==> config.mk <==
export PLATFORM = asap7
export DESIGN_NAME = cnt_monitor
export DESIGN_NICKNAME = d
export VERILOG_FILES = /design/src/rtl/cnt_monitor.sv
export SDC_FILE = /design/constraint.sdc
export NUM_CORES = 1
export LEC_CHECK = 0
export ABC_AREA = 0
export BUFFER_PORTS_ARGS = -buffer_cell BUFx2_ASAP7_75t_R
export CAP_MARGIN = 20
export CORE_MARGIN = 0.75
export CORE_UTILIZATION = 57
export CORNER = BC
export DETAILED_ROUTE_END_ITERATION = 12
export GPL_ROUTABILITY_DRIVEN = 0
export GPL_TIMING_DRIVEN = 0
export HOLD_SLACK_MARGIN = 2.0
export PLACE_DENSITY = 0.83
export SKIP_LAST_GASP = 1
export SYNTH_ARGS = -nofsm -noshare
export SYNTH_HDL_FRONTEND = slang
export SYNTH_SLANG_ARGS = --single-unit
export TNS_END_PERCENT = 30
==> constraint.sdc <==
# times in ps, capacitances in fF
create_clock -name clk -period 270 [get_ports clk]
set_input_delay 13.5 -clock clk [delete_from_list [all_inputs] [get_ports clk]]
set_output_delay 13.5 -clock clk [all_outputs]
set_load 10 [all_outputs]
==> src/rtl/cnt_monitor.sv <==
// cnt_monitor: passive checker for an up-counter interface.
//
// Samples the monitored counter's enable and count value on every rising clock edge,
// predicts the value the counter must show at the following edge, and flags any step
// that breaks the counting rule:
//   clear -> 0, enabled -> +1 (mod 2^N), disabled -> hold.
// The enable sampled at one edge governs the count observed at the next edge.
//
// Parameters
//   N       counter width in bits (2..16)
//   ERR_W   width of the saturating error counter
//   RESYNC  consecutive correct steps needed to regain lock (1..15)
//
// Ports
//   clk      in   rising-edge clock shared with the monitored counter
//   clr_n    in   synchronous active-low clear, same signal that clears the counter
//   ena      in   enable seen by the monitored counter
//   cnt      in   count value of the monitored counter
//   exp_cnt  out  value expected at the next sampling edge
//   locked   out  high while tracking with no unresolved error
//   err      out  one-cycle pulse per detected error
//   wrap     out  one-cycle pulse on a correct max-to-0 step
//   err_cnt  out  number of detected errors, saturating at all-ones
//
// All outputs are registered.

module cnt_monitor #(
    parameter int unsigned N      = 4,
    parameter int unsigned ERR_W  = 8,
    parameter int unsigned RESYNC = 4
) (
    input  logic             clk,
    input  logic             clr_n,
    input  logic             ena,
    input  logic [N-1:0]     cnt,
    output logic [N-1:0]     exp_cnt,
    output logic             locked,
    output logic             err,
    output logic             wrap,
    output logic [ERR_W-1:0] err_cnt
);

    // Monitor states
    localparam logic [1:0] StIdle  = 2'd0;  // waiting for the first post-clear sample
    localparam logic [1:0] StTrack = 2'd1;  // locked, every step is checked
    localparam logic [1:0] StLost  = 2'd2;  // re-acquiring after an error

    localparam logic [N-1:0]     CntOne    = {{(N-1){1'b0}}, 1'b1};
    localparam logic [N-1:0]     CntZero   = '0;
    localparam logic [N-1:0]     CntMax    = '1;
    localparam logic [ERR_W-1:0] ErrOne    = {{(ERR_W-1){1'b0}}, 1'b1};
    localparam logic [ERR_W-1:0] ErrMax    = '1;
    localparam logic [3:0]       RunOne    = 4'd1;
    localparam logic [3:0]       ResyncRun = 4'(RESYNC);

    // State registers
    logic [1:0]       state_q,   state_d;
    logic [N-1:0]     cnt_q,     cnt_d;
    logic             ena_q,     ena_d;
    logic [3:0]       run_q,     run_d;

    // Output registers
    logic [N-1:0]     exp_cnt_q, exp_cnt_d;
    logic             locked_q,  locked_d;
    logic             err_q,     err_d;
    logic             wrap_q,    wrap_d;
    logic [ERR_W-1:0] err_cnt_q, err_cnt_d;

    // Helpers
    logic [N-1:0]     pred;
    logic             match;
    logic [3:0]       run_inc;
    logic [ERR_W-1:0] err_cnt_inc;

    always_comb begin
        // What the counter must show now, given what it showed and was told last edge.
        pred        = ena_q ? (cnt_q + CntOne) : cnt_q;
        match       = (cnt == pred);
        run_inc     = run_q + RunOne;
        err_cnt_inc = (err_cnt_q == ErrMax) ? err_cnt_q : (err_cnt_q + ErrOne);

        // The sample pipeline reloads on every edge, whatever the state; in LOST this is
        // what rebuilds the prediction from the counter's own latest value.
        cnt_d     = cnt;
        ena_d     = ena;
        exp_cnt_d = ena ? (cnt + CntOne) : cnt;

        state_d   = state_q;
        run_d     = run_q;
        locked_d  = locked_q;
        err_d     = 1'b0;
        wrap_d    = 1'b0;
        err_cnt_d = err_cnt_q;

        case (state_q)
            StIdle: begin
                // A counter cleared by the same clr_n must read 0 on the first free edge.
                if (cnt == CntZero) begin
                    state_d  = StTrack;
                    locked_d = 1'b1;
                end else begin
                    state_d   = StLost;
                    err_d     = 1'b1;
                    err_cnt_d = err_cnt_inc;
                    run_d     = 4'd0;
                end
            end

            StTrack: begin
                if (match) begin
                    wrap_d = ena_q && (cnt_q == CntMax) && (cnt == CntZero);
                end else begin
                    state_d   = StLost;
                    err_d     = 1'b1;
                    err_cnt_d = err_cnt_inc;
                    locked_d  = 1'b0;
                    run_d     = 4'd0;
                end
            end

            StLost: begin
                // Errors are not re-reported here; a mismatch only restarts the run.
                if (match) begin
                    if (run_inc == ResyncRun) begin
                        state_d  = StTrack;
                        locked_d = 1'b1;
                        run_d    = 4'd0;
                    end else begin
                        run_d = run_inc;
                    end
                end else begin
                    run_d = 4'd0;
                end
            end

            default: begin
                // Unreachable encoding: fall back to a fresh acquisition.
                state_d  = StIdle;
                locked_d = 1'b0;
                run_d    = 4'd0;
            end
        endcase
    end

    always_ff @(posedge clk) begin
        if (!clr_n) begin
            state_q   <= StIdle;
            cnt_q     <= '0;
            ena_q     <= 1'b0;
            run_q     <= 4'd0;
            exp_cnt_q <= '0;
            locked_q  <= 1'b0;
            err_q     <= 1'b0;
            wrap_q    <= 1'b0;
            err_cnt_q <= '0;
        end else begin
            state_q   <= state_d;
            cnt_q     <= cnt_d;
            ena_q     <= ena_d;
            run_q     <= run_d;
            exp_cnt_q <= exp_cnt_d;
            locked_q  <= locked_d;
            err_q     <= err_d;
            wrap_q    <= wrap_d;
            err_cnt_q <= err_cnt_d;
        end
    end

    assign exp_cnt = exp_cnt_q;
    assign locked  = locked_q;
    assign err     = err_q;
    assign wrap    = wrap_q;
    assign err_cnt = err_cnt_q;

endmodule

==> impl_metrics.yaml, run 1 <==
worst_setup_path:
  critPathRequiredTime_ps: 300
  cpPeakStageDelay_ps: 57
  arrival_ps: 255
  worstSetupPathType: "register to register"
  worstRegToRegCells: 6
  r2r-end: "err_cnt[5]$_SDFFE_PN0P_"
  end_kind: "register"
  crit_chain: "OR4x1 > XNOR2x1 > AOI211x1 > AO211x2 > OR3x1 > AND3x2"
  startpoint_type: "register"
  cp_max_fo: 9
  r2r_slack_ps: 45
  timing.rr.start: "ena_q$_SDFF_PN0_"
  slowest_stage: "DFFHQNx1"
timing:
  final.period_utilization: 0.8320
  tns_ps: 0
  clock_skew_ps: 3.796
  final_max_slew_viol_count: 0
  hold_viol_final: 0
  fmax_mhz: 4451
  fin_crit_ps: 224.7
  timing.hold.ws_ps: 3.447
  rsz0062_at_grt: "false"
  worst_pin_slew_ps: 49.78
  relSlewSlack: 0.8444
  setup_viol: 0
synth:
  ys_ff_latch: 26
  syn_nets: 163
  ys_types: 32
  synth_cells: 156
  synth_fa_ha_area_frac: 0
  synthSimpleGateAreaFrac: 0.2591
  avgSynthCellArea_um2: 0.1313
  synth_seq_area_share: 0.3701
  synth_compound_area_frac: 0.2142
  netlist_area_um2: 20.49
  ys_warn_count: 1
  synth_xor_xnor_area_share: 0.07972
  synth_comb_area_leader: "simple AND/OR/NAND/NOR gates"
clocking:
  cts_setup_buffers: 0
  cts_buffers: 3
  worst_skew_pair.late_latency_ps: 38
  cts_root_buf: "BUFx2"
  cts_tree: "built"
  clk_path_buf_depth: 2
  ctsResizeCount: 0
  holdBufCountCts: 6
  cts.sinks: 26
  clk_pin_slew_ps: 33
  htree_levels: 1
place:
  io_buffers: 20
  hpwlAfterDp_um: 252
  dp.cells: 218
finish:
  antenna-diode-count: 0
  final_nets: 196
  layout.cells.non_filler: 230
  fillers: 171
  utilization: 0.7152
  syn2layout_area_growth_pct: 17.58
  multi_input_area_um2: 11.33
  final-seq-area_um2: 7.582
  layout-drive-gt1-share: 0.4521
pwr:
  finalPower_mw: 0.2899
  pwr-share-comb: 0.225
  p_int_mw: 0.2032
  peakVddDrop_v: 0.003258
  p_leak_nw: 14.98
  clkPwrFrac: 0.237
  power_density_nw_per_um2: 12040
  p_sw_mw: 0.08677
  swShare: 0.2993
  p_seq_frac: 0.538
die:
  coreArea_um2: 33.68
  rows: 21
  dieArea_um2: 56.16
  die_w_um: 7.494
  start_util: 0.6082
  die_h_um: 7.494
  ios: 22
drt:
  wl_um: 315
  dr.pass1.iters: 2
  wl_per_cell_um: 1.370
  drt-initial-drc-count: 36
  ant_nets: 0
  drc: 0
  num_vias: 1413
  viasPerCell: 6.143
min_path:
  hold_start: "cnt[3]"
  min_to: "cnt_q[3]$_SDFF_PN0_"
  worstHoldPathCells: 3
  hold_class: "primary input to register"
grt:
  track_usage: 0.07419
  grt_max_degree: 15
  grt_pass1_wl_um: 551
  grt_pass1_vias: 1424
  grt_overflow: 0
status:
  status: "finished clean"
run:
  cap_violations: 0
[cell type report]
| cell class | count | share of cell area |
|---|---|---|
| repair buffers | 28 | 0.08475 |
| multi-input cells | 101 | 0.4703 |
| well taps | 42 | 0.05085 |
| inverters | 24 | 0.04419 |
| plain buffers | 5 | 0.02119 |
| clock buffers | 4 | 0.01392 |
| flip-flops and latches | 26 | 0.3148 |
[logic make-up (layout without fill, tap and decap cells)]
group	Yosys count	count (layout)
buffers and inverters	29	61
DFF	26	26
xor gates and xnor gates	10	10
AOI/OAI and AO/OA	35	35
and+or+nand+nor	56	56
[worst max-delay path by stage]
stage	start	endpoint	cells past startpoint
5_1_grt	ena_q$_SDFF_PN0_	err_cnt[5]$_SDFFE_PN0P_	6
6_report	ena_q$_SDFF_PN0_	err_cnt[5]$_SDFFE_PN0P_	6
3_3_place_gp	ena_q$_SDFF_PN0_	err_cnt[5]$_SDFFE_PN0P_	6
3_5_place_dp	ena_q$_SDFF_PN0_	err_cnt[5]$_SDFFE_PN0P_	6
2_1_floorplan	ena_q$_SDFF_PN0_	err_cnt[5]$_SDFFE_PN0P_	6
4_1_cts	ena_q$_SDFF_PN0_	err_cnt[5]$_SDFFE_PN0P_	6
[sequential cells by signal (all words and copies together) (netlist names)]
| register | flops |
|---|---|
| cnt_q | 4 |
| state_q | 2 |
| run_q | 4 |
| ena_q | 1 |
| exp_cnt | 4 |
| err | 1 |
| locked | 1 |
| wrap | 1 |
| err_cnt | 8 |
[layer usage]
| layer | wire length [um] | global-route usage | part of all wire |
|---|---|---|---|
| M5 | 9 | 0.02799 | 0.029 |
| M4 | 19 | 0.02135 | 0.060 |
| M3 | 168 | 0.1636 | 0.53 |
| M6 | 0 | 0 | 0 |
| M2 | 118 | 0.1467 | 0.37 |
| M7 | 0 | 0 | 0 |
[stage by stage]
step	cell area [um2]	worst slack, ps
after floorplan	20.48	56.09
after CTS	23.94	46.08
after global routing	24.09	36.58
final	24.09	45.35
after global placement	23.17	47.86
after detailed placement	23.17	45.64
[layout by cell type (no fill, tap or decap)]
master and instances:
AND3x1 6, AND3x2 1, XNOR2x2 6, AO21x2 1, BUFx6f 2, OA211x2 4, NOR2x1 5, AO211x2 3
AND2x2 16, AND4x2 1, XNOR2x1 2, INVx1 23, AND5x1 2, AO221x1 1, INVx2 1, NAND2x1 6
BUFx2 34, OR2x2 3, OR4x1 6, NOR3x1 2, OA21x2 9, OR5x1 1, AO22x1 1, DFFHQNx1 26
XOR2x2 2, AND4x1 2, OR3x1 4, BUFx4f 1, AOI211x1 3, OR3x2 1, AOI21x1 3, OAI21x1 6
AO21x1 4
[power groups by stage]
stage	clock (mW)	combinational, mW	sequential, mW
after floorplan	0	0.0521	0.161
after global placement	0	0.0617	0.161
after detailed placement	0	0.0626	0.162
after CTS	0.0686	0.0647	0.156
after global routing	0.0723	0.0676	0.157
final	0.0687	0.0651	0.156
[synthesized netlist by cell type (all sizes together)]
cell | number | area, um2
DFFHQN | 26 | 7.582
INV | 24 | 1.064
AND2 | 16 | 1.400
OA21 | 9 | 0.9185
XNOR2 | 8 | 1.312
AND3 | 7 | 0.6269
NAND2 | 6 | 0.5249
OAI21 | 6 | 0.6998
OR4 | 6 | 0.6124
AO21 | 5 | 0.4520
BUF | 5 | 0.5103
NOR2 | 5 | 0.4374
OR3 | 5 | 0.4520
OA211 | 4 | 0.4666
AND4 | 3 | 0.3208
AO211 | 3 | 0.6998
AOI211 | 3 | 0.5249
AOI21 | 3 | 0.3499
OR2 | 3 | 0.2624
AND5 | 2 | 0.2333
NOR3 | 2 | 0.3208
XOR2 | 2 | 0.3208
AO221 | 1 | 0.1458
AO22 | 1 | 0.1312
OR5 | 1 | 0.1166
[critical path, delay by kind of cell (launching register included)]
family | cells | cell delay [ps]
simple gates | 3 | 74
compound gates | 2 | 63
flops | 1 | 57
xor+xnor | 1 | 21
Power figures use the tool's default switching activity.
==> inputs of run 2 (changes only) <==
Settings changed: ABC_AREA 0 to 1, CORE_UTILIZATION 57 to 53, PLACE_DENSITY 0.83 to 0.8.
Clock period 270 ps to 200 ps, I/O delays scaled along.
==> run 2 against run 1 <==
  * The run now ends with setup timing unresolved
  * Wire length rose by 12%
  * First-iteration DRC count fell by 58%
  * Critical path type unchanged
  * Die area rose by 21%
  * Flip-flop and latch count did not move
  * Combinational power rose by 95%
  * Synthesized cell count rose by 21%
==> impl_metrics.yaml, run 2 <==
timing:
  fmax_mhz: 4871
  worst_slack_ps: -5.315
  fin_crit_ps: 205.3
  tns_ps: -45.97
  final_max_slew_viol_count: 0
  rsz0062_at_grt: "true"
  hold_viol_final: 0
  setup_viol: 14
  final.period_utilization: 1.027
  clock_skew_ps: 5.274
  relSlewSlack: 0.7542
  timing.hold.ws_ps: 2.123
  worst_pin_slew_ps: 78.67
drt:
  viasPerCell: 5.545
  wl_um: 354
  ant_nets: 0
  wl_per_cell_um: 1.269
  num_vias: 1547
  drc: 0
  drt-initial-drc-count: 15
  dr.pass1.iters: 3
clocking:
  cts_buffers: 3
  cts.sinks: 26
  worst_skew_pair.late_latency_ps: 39
  clk_path_buf_depth: 2
  clk_pin_slew_ps: 36
  cts_tree: "built"
  htree_levels: 1
  cts_root_buf: "BUFx2"
synth:
  synth_top_cells_by_area: "DFFHQNx1 (31%), AOI21x1 (11%), OAI21x1 (8.2%)"
  async_reset_ff_frac: 0
  yosysTopAreaCellShare: 0.3138
  yosys.area.top_type: "DFFHQNx1"
  synth_seq_area_share: 0.3138
  ys_ff_latch: 26
  synth_ff_type: "DFFHQNx1"
  avgSynthCellArea_um2: 0.1285
  ys_types: 25
  syn_nets: 195
  yosys-top-cells-count: "INVx1 (28), DFFHQNx1 (26), AOI21x1 (22)"
  yosysMostFrequentCell: "INVx1"
  netlist_area_um2: 24.16
  synth_cells: 188
  ys_warn_count: 1
worst_setup_path:
  startpoint_type: "register"
  cp_max_fo: 6
  cp-startpoint: "cnt_q[1]$_SDFF_PN0_"
  end_kind: "register"
  critPathRequiredTime_ps: 226
  arrival_ps: 231
  r2r_slack_ps: -5
  timing.rr.start: "cnt_q[1]$_SDFF_PN0_"
  r2r-end: "err_cnt[4]$_SDFFE_PN0P_"
  worstRegToRegCells: 11
  worstSetupPathType: "register to register"
die:
  rows: 24
  die_h_um: 8.251
  die_w_um: 8.251
  start_util: 0.5568
  coreArea_um2: 43.39
  dieArea_um2: 68.08
  ios: 22
finish:
  layout.cells.non_filler: 279
  largest_register_ffs: 8
  syn2layout_area_growth_pct: 20.28
  final_common_cell: "BUFx2"
  layout-drive-gt1-share: 0.4199
  final_nets: 239
  antenna-diode-count: 0
  layout_common_cells: "BUFx2 (37), INVx1 (28), DFFHQNx1 (23)"
  fillers: 223
pwr:
  p_sw_mw: 0.1482
  p_int_mw: 0.2817
  swShare: 0.3447
  pwr-share-comb: 0.296
  p_seq_frac: 0.499
  peakVddDrop_v: 0.004583
  clkPwrFrac: 0.206
  p_leak_nw: 18.47
  power_density_nw_per_um2: 14800
  finalPower_mw: 0.4299
status:
  violations: "setup timing"
  status: "finished, violations left"
place:
  preCtsSetupSlack_ps: -13.86
  hpwlAfterDp_um: 260.4
  io_buffers: 20
  dp.cells: 256
grt:
  grt_overflow: 0
  track_usage: 0.06818
  grt_pass1_wl_um: 605
  grt_max_degree: 15
  grt_pass1_vias: 1565
min_path:
  worstHoldPathCells: 3
  hold_start: "cnt[0]"
  hold_class: "primary input to register"
  min_to: "exp_cnt[0]$_SDFF_PN0_"
run:
  cap_violations: 0
## run 2: changes by cell type after synthesis, moves of 5 or more
cell / previous run / this run
OA21x2: 9 / 3
AND2x2: 16 / 9
OAI21x1: 6 / 17
AOI21x1: 3 / 22
INVx1: 23 / 28
NAND2x2: 0 / 5
NAND2x1: 6 / 11
NOR2x2: 0 / 6
NAND3x1: 0 / 9
XOR2x2: 2 / 9
NOR2x1: 5 / 14
## run 2: area by class of cell
type / instances / area (um2) / share of cell area
buffer: 4 / 0.4957 / 0.01706
clock buffer: 4 / 0.2916 / 0.01004
inverter: 36 / 1.779 / 0.06121
multi-input combinational: 122 / 14.39 / 0.4952
sequential: 26 / 7.625 / 0.2624
tap: 48 / 1.400 / 0.04817
timing repair buffer: 39 / 3.076 / 0.1059
## run 2: power groups by stage
stage	Sequential (mW)	Combinational (mW)	Clock, mW
6_report	0.214	0.127	0.0885
3_3_place_gp	0.223	0.110	0
3_5_place_dp	0.223	0.111	0
2_1_floorplan	0.222	0.0944	0
4_1_cts	0.214	0.126	0.0876
5_1_grt	0.215	0.132	0.0929
## run 2: how the worst max path moves through the flow
stage | cells past startpoint | slack, ps | end
5_1_grt | 11 | -11 | err_cnt[6]$_SDFFE_PN0P_
2_1_floorplan | 10 | -0.9 | err_cnt[1]$_SDFFE_PN0P_
3_3_place_gp | 10 | -12 | err_cnt[3]$_SDFFE_PN0P_
6_report | 11 | -5 | err_cnt[4]$_SDFFE_PN0P_
3_5_place_dp | 10 | -14 | err_cnt[3]$_SDFFE_PN0P_
4_1_cts | 11 | -5 | err_cnt[5]$_SDFFE_PN0P_
## run 2: metrics by stage
step,area (um2),utilization
5_1_grt,29.06,0.6697
2_1_floorplan,24.22,-
6_report,29.06,0.6697
3_3_place_gp,27.08,0.6240
3_5_place_dp,27.08,0.6240
4_1_cts,28.81,0.6640
## run 2: repair_timing
action                                 4_1_cts  5_1_grt
hold buffers                                11        0
setup endpoints to repair                    9       11
setup buffers                                6        2
endpoints found under the hold margin       10        0
gates resized for setup                      1        1
pin swaps                                    4        2
## run 2: logic make-up after synthesis
family          share of synthesized area
flops                              0.3138
xor+xnor                          0.08690
simple gates                       0.3018
compound gates                     0.2046
buf+inv                           0.09294
## run 2: critical path, stage by stage, from the launching register on
cell and delay (ps):
DFFHQNx2 55, NOR2x2 19, NAND2x2 13, NAND2x1 8, AOI21x1 12, NOR2x2 14, INVx4 8, NAND2x2 9
OAI21x1 14, BUFx6f 18, OAI21x1 9, AOI21x1 9
## run 2: metal layers
layer	vias to the layer above	wire length, um	part of all wire	global-route usage
M1	672	-	-	-
M2	813	141	0.40	0.1504
M3	47	180	0.51	0.1417
M4	15	21	0.059	0.02030
M5	0	10	0.028	0.01554
M6	0	0	0	0
M7	-	0	0	0
==> inputs of run 3 (changes only) <==
Settings changed: ABC_AREA 1 to not set, CORE_UTILIZATION 53 to 51, PLACE_DENSITY 0.8 to 0.78.
==> run 3 against run 2 <==
  * The run still ends with setup timing unresolved
  * Register-to-register slack lost 7 ps
  * Sequential share of layout area up 3.3 points
  * Flip-flop and latch count stayed put
  * Sequential power hardly changed
  * Final area shrank 11%
  * Cell count down 10%
  * Clock power decreased by 4.3%
  * Clock skew decreased by 2.5 ps
  * Worst hold slack better by 1.1 ps
  * Non-clock buffer count grew 5
  * Wire length fell by 2.0%
  * Core utilization is 1.4 points lower
  * Critical endpoint is now err_cnt[5]$_SDFFE_PN0P_
==> impl_metrics.yaml, run 3 (synthesis gave the netlist of run 1 again) <==
status:
  status: "finished, violations left"
  violations: "setup timing"
worst_setup_path:
  r2r-end: "err_cnt[5]$_SDFFE_PN0P_"
  timing.rr.start: "ena_q$_SDFF_PN0_"
  arrival_ps: 242
  end_kind: "register"
  endpoint: "err_cnt[5]$_SDFFE_PN0P_"
  worstSetupPathType: "register to register"
  slowest_stage: "DFFHQNx2"
  cpPeakStageDelay_ps: 55
  worstRegToRegCells: 9
  cp_max_fo: 6
  startpoint_type: "register"
  critPathRequiredTime_ps: 229
  crit_chain: "BUFx3 > AOI21x1 > AO211x2 > AOI211x1 > BUFx6f > AO211x2 > BUFx3 > OAI21x1 > AND3x2"
  cp-startpoint: "ena_q$_SDFF_PN0_"
  r2r_slack_ps: -13
die:
  die_h_um: 7.837
  ios: 22
  die_w_um: 7.837
  dieArea_um2: 61.42
  coreArea_um2: 39.23
  start_util: 0.5221
  rows: 23
finish:
  final_common_cell: "BUFx2"
  syn2layout_area_growth_pct: 25.62
  layout_common_cells: "BUFx2 (39), DFFHQNx1 (24), INVx1 (23)"
  final_nets: 212
  layout-drive-gt1-share: 0.5049
  antenna-diode-count: 0
  design_area_um2: 25.73
  largest_register_ffs: 8
clocking:
  cts_root_buf: "BUFx2"
  worst_skew_pair.late_latency_ps: 37
  cts_buffers: 3
  cts_tree: "built"
  htree_levels: 1
  clk_pin_slew_ps: 31
  clk_path_buf_depth: 2
  cts.sinks: 26
run:
  cap_violations: 0
timing:
  setup_viol: 13
  relSlewSlack: 0.8674
  clock_skew_ps: 2.768
  final.period_utilization: 1.063
  fin_crit_ps: 212.7
  worst_slack_ps: -12.67
  final_max_slew_viol_count: 0
  rsz0062_at_grt: "true"
  worst_pin_slew_ps: 42.43
  fmax_mhz: 4702
  hold_viol_final: 0
pwr:
  p_leak_nw: 16.36
  power_density_nw_per_um2: 15410
  peakVddDrop_v: 0.004678
  finalPower_mw: 0.3966
grt:
  grt_max_degree: 15
  track_usage: 0.07778
  grt_pass1_wl_um: 610
  grt_pass1_vias: 1512
  grt_overflow: 0
min_path:
  hold_class: "primary input to register"
  hold_start: "cnt[1]"
place:
  hpwlAfterDp_um: 249.1
  io_buffers: 20
  placed_area_um2: 23.30
drt:
  viasPerCell: 5.848
  wl_um: 347
  wl_per_cell_um: 1.388
  ant_nets: 0
  num_vias: 1462
  drc: 0
  drt-initial-drc-count: 6
  dr.pass1.iters: 3
## run 3: cell count changes in the layout (fill, tap and decap cells not counted), sizes merged, moves of 6 or more
cell,previous run,this run
OA21,3,9
XOR2,10,2
NAND3,9,0
AOI21,22,3
NAND2,16,6
OAI21,17,6
INV,36,24
NOR2,20,5
## run 3: through the flow
step           setup slack (ps)  instances  hold slack [ps]  TNS (ps)    util
3_3_place_gp             -20.21        222            28.97    -184.8  0.5938
6_report                 -12.67        250            3.268    -110.4  0.6559
4_1_cts                  -10.15        248            2.193    -73.05  0.6522
3_5_place_dp             -21.29        222            29.08    -206.9  0.5938
2_1_floorplan            -12.66        156            12.11    -93.01       -
5_1_grt                  -19.12        250            3.113    -196.4  0.6559
## run 3: area by class of cell
type | instances | area (um2)
fill | 198 | 13.50
multi-input combinational | 102 | 11.56
sequential | 26 | 7.611
timing repair buffer | 43 | 3.353
tap | 46 | 1.341
inverter | 24 | 1.064
buffer | 5 | 0.5103
clock buffer | 4 | 0.2916
## run 3: what timing repair did
action	in CTS	in global routing
hold buffers	9	2
setup buffers	11	0
endpoints found under the setup margin	14	16
pin swaps	4	0
cloned	2	0
resized for setup	1	0
hold endpoints to repair	9	2
## run 3: report_power, final
group          total (mW)  internal [mW]  switching [mW]
sequential          0.211          0.203         0.00711
clock              0.0847         0.0269          0.0578
combinational       0.101         0.0479          0.0535
## run 3: how the worst min path moves through the flow
stage                              endpoint  cells past startpoint
floorplan           state_q[1]$_SDFFE_PN0P_                      2
finish                  cnt_q[1]$_SDFF_PN0_                      3
CTS                     cnt_q[2]$_SDFF_PN0_                      3
global placement        cnt_q[0]$_SDFF_PN0_                      2
global route            cnt_q[1]$_SDFF_PN0_                      3
detailed placement      cnt_q[0]$_SDFF_PN0_                      2
## run 3: critical path: cells and delay by family (launching register included)
kind / cells / cell delay (ps)
compound gates: 5 / 75
buf+inv: 3 / 53
flops: 1 / 55
simple gates: 1 / 21
## run 3: layer usage
layer / vias up / track usage / wire [um]
M4: 19 / 0.01892 / 21
M7: - / 0 / 0
M3: 63 / 0.1658 / 178
M2: 758 / 0.1650 / 134
M6: 0 / 0 / 0
M1: 622 / - / -
M5: 0 / 0.02585 / 12
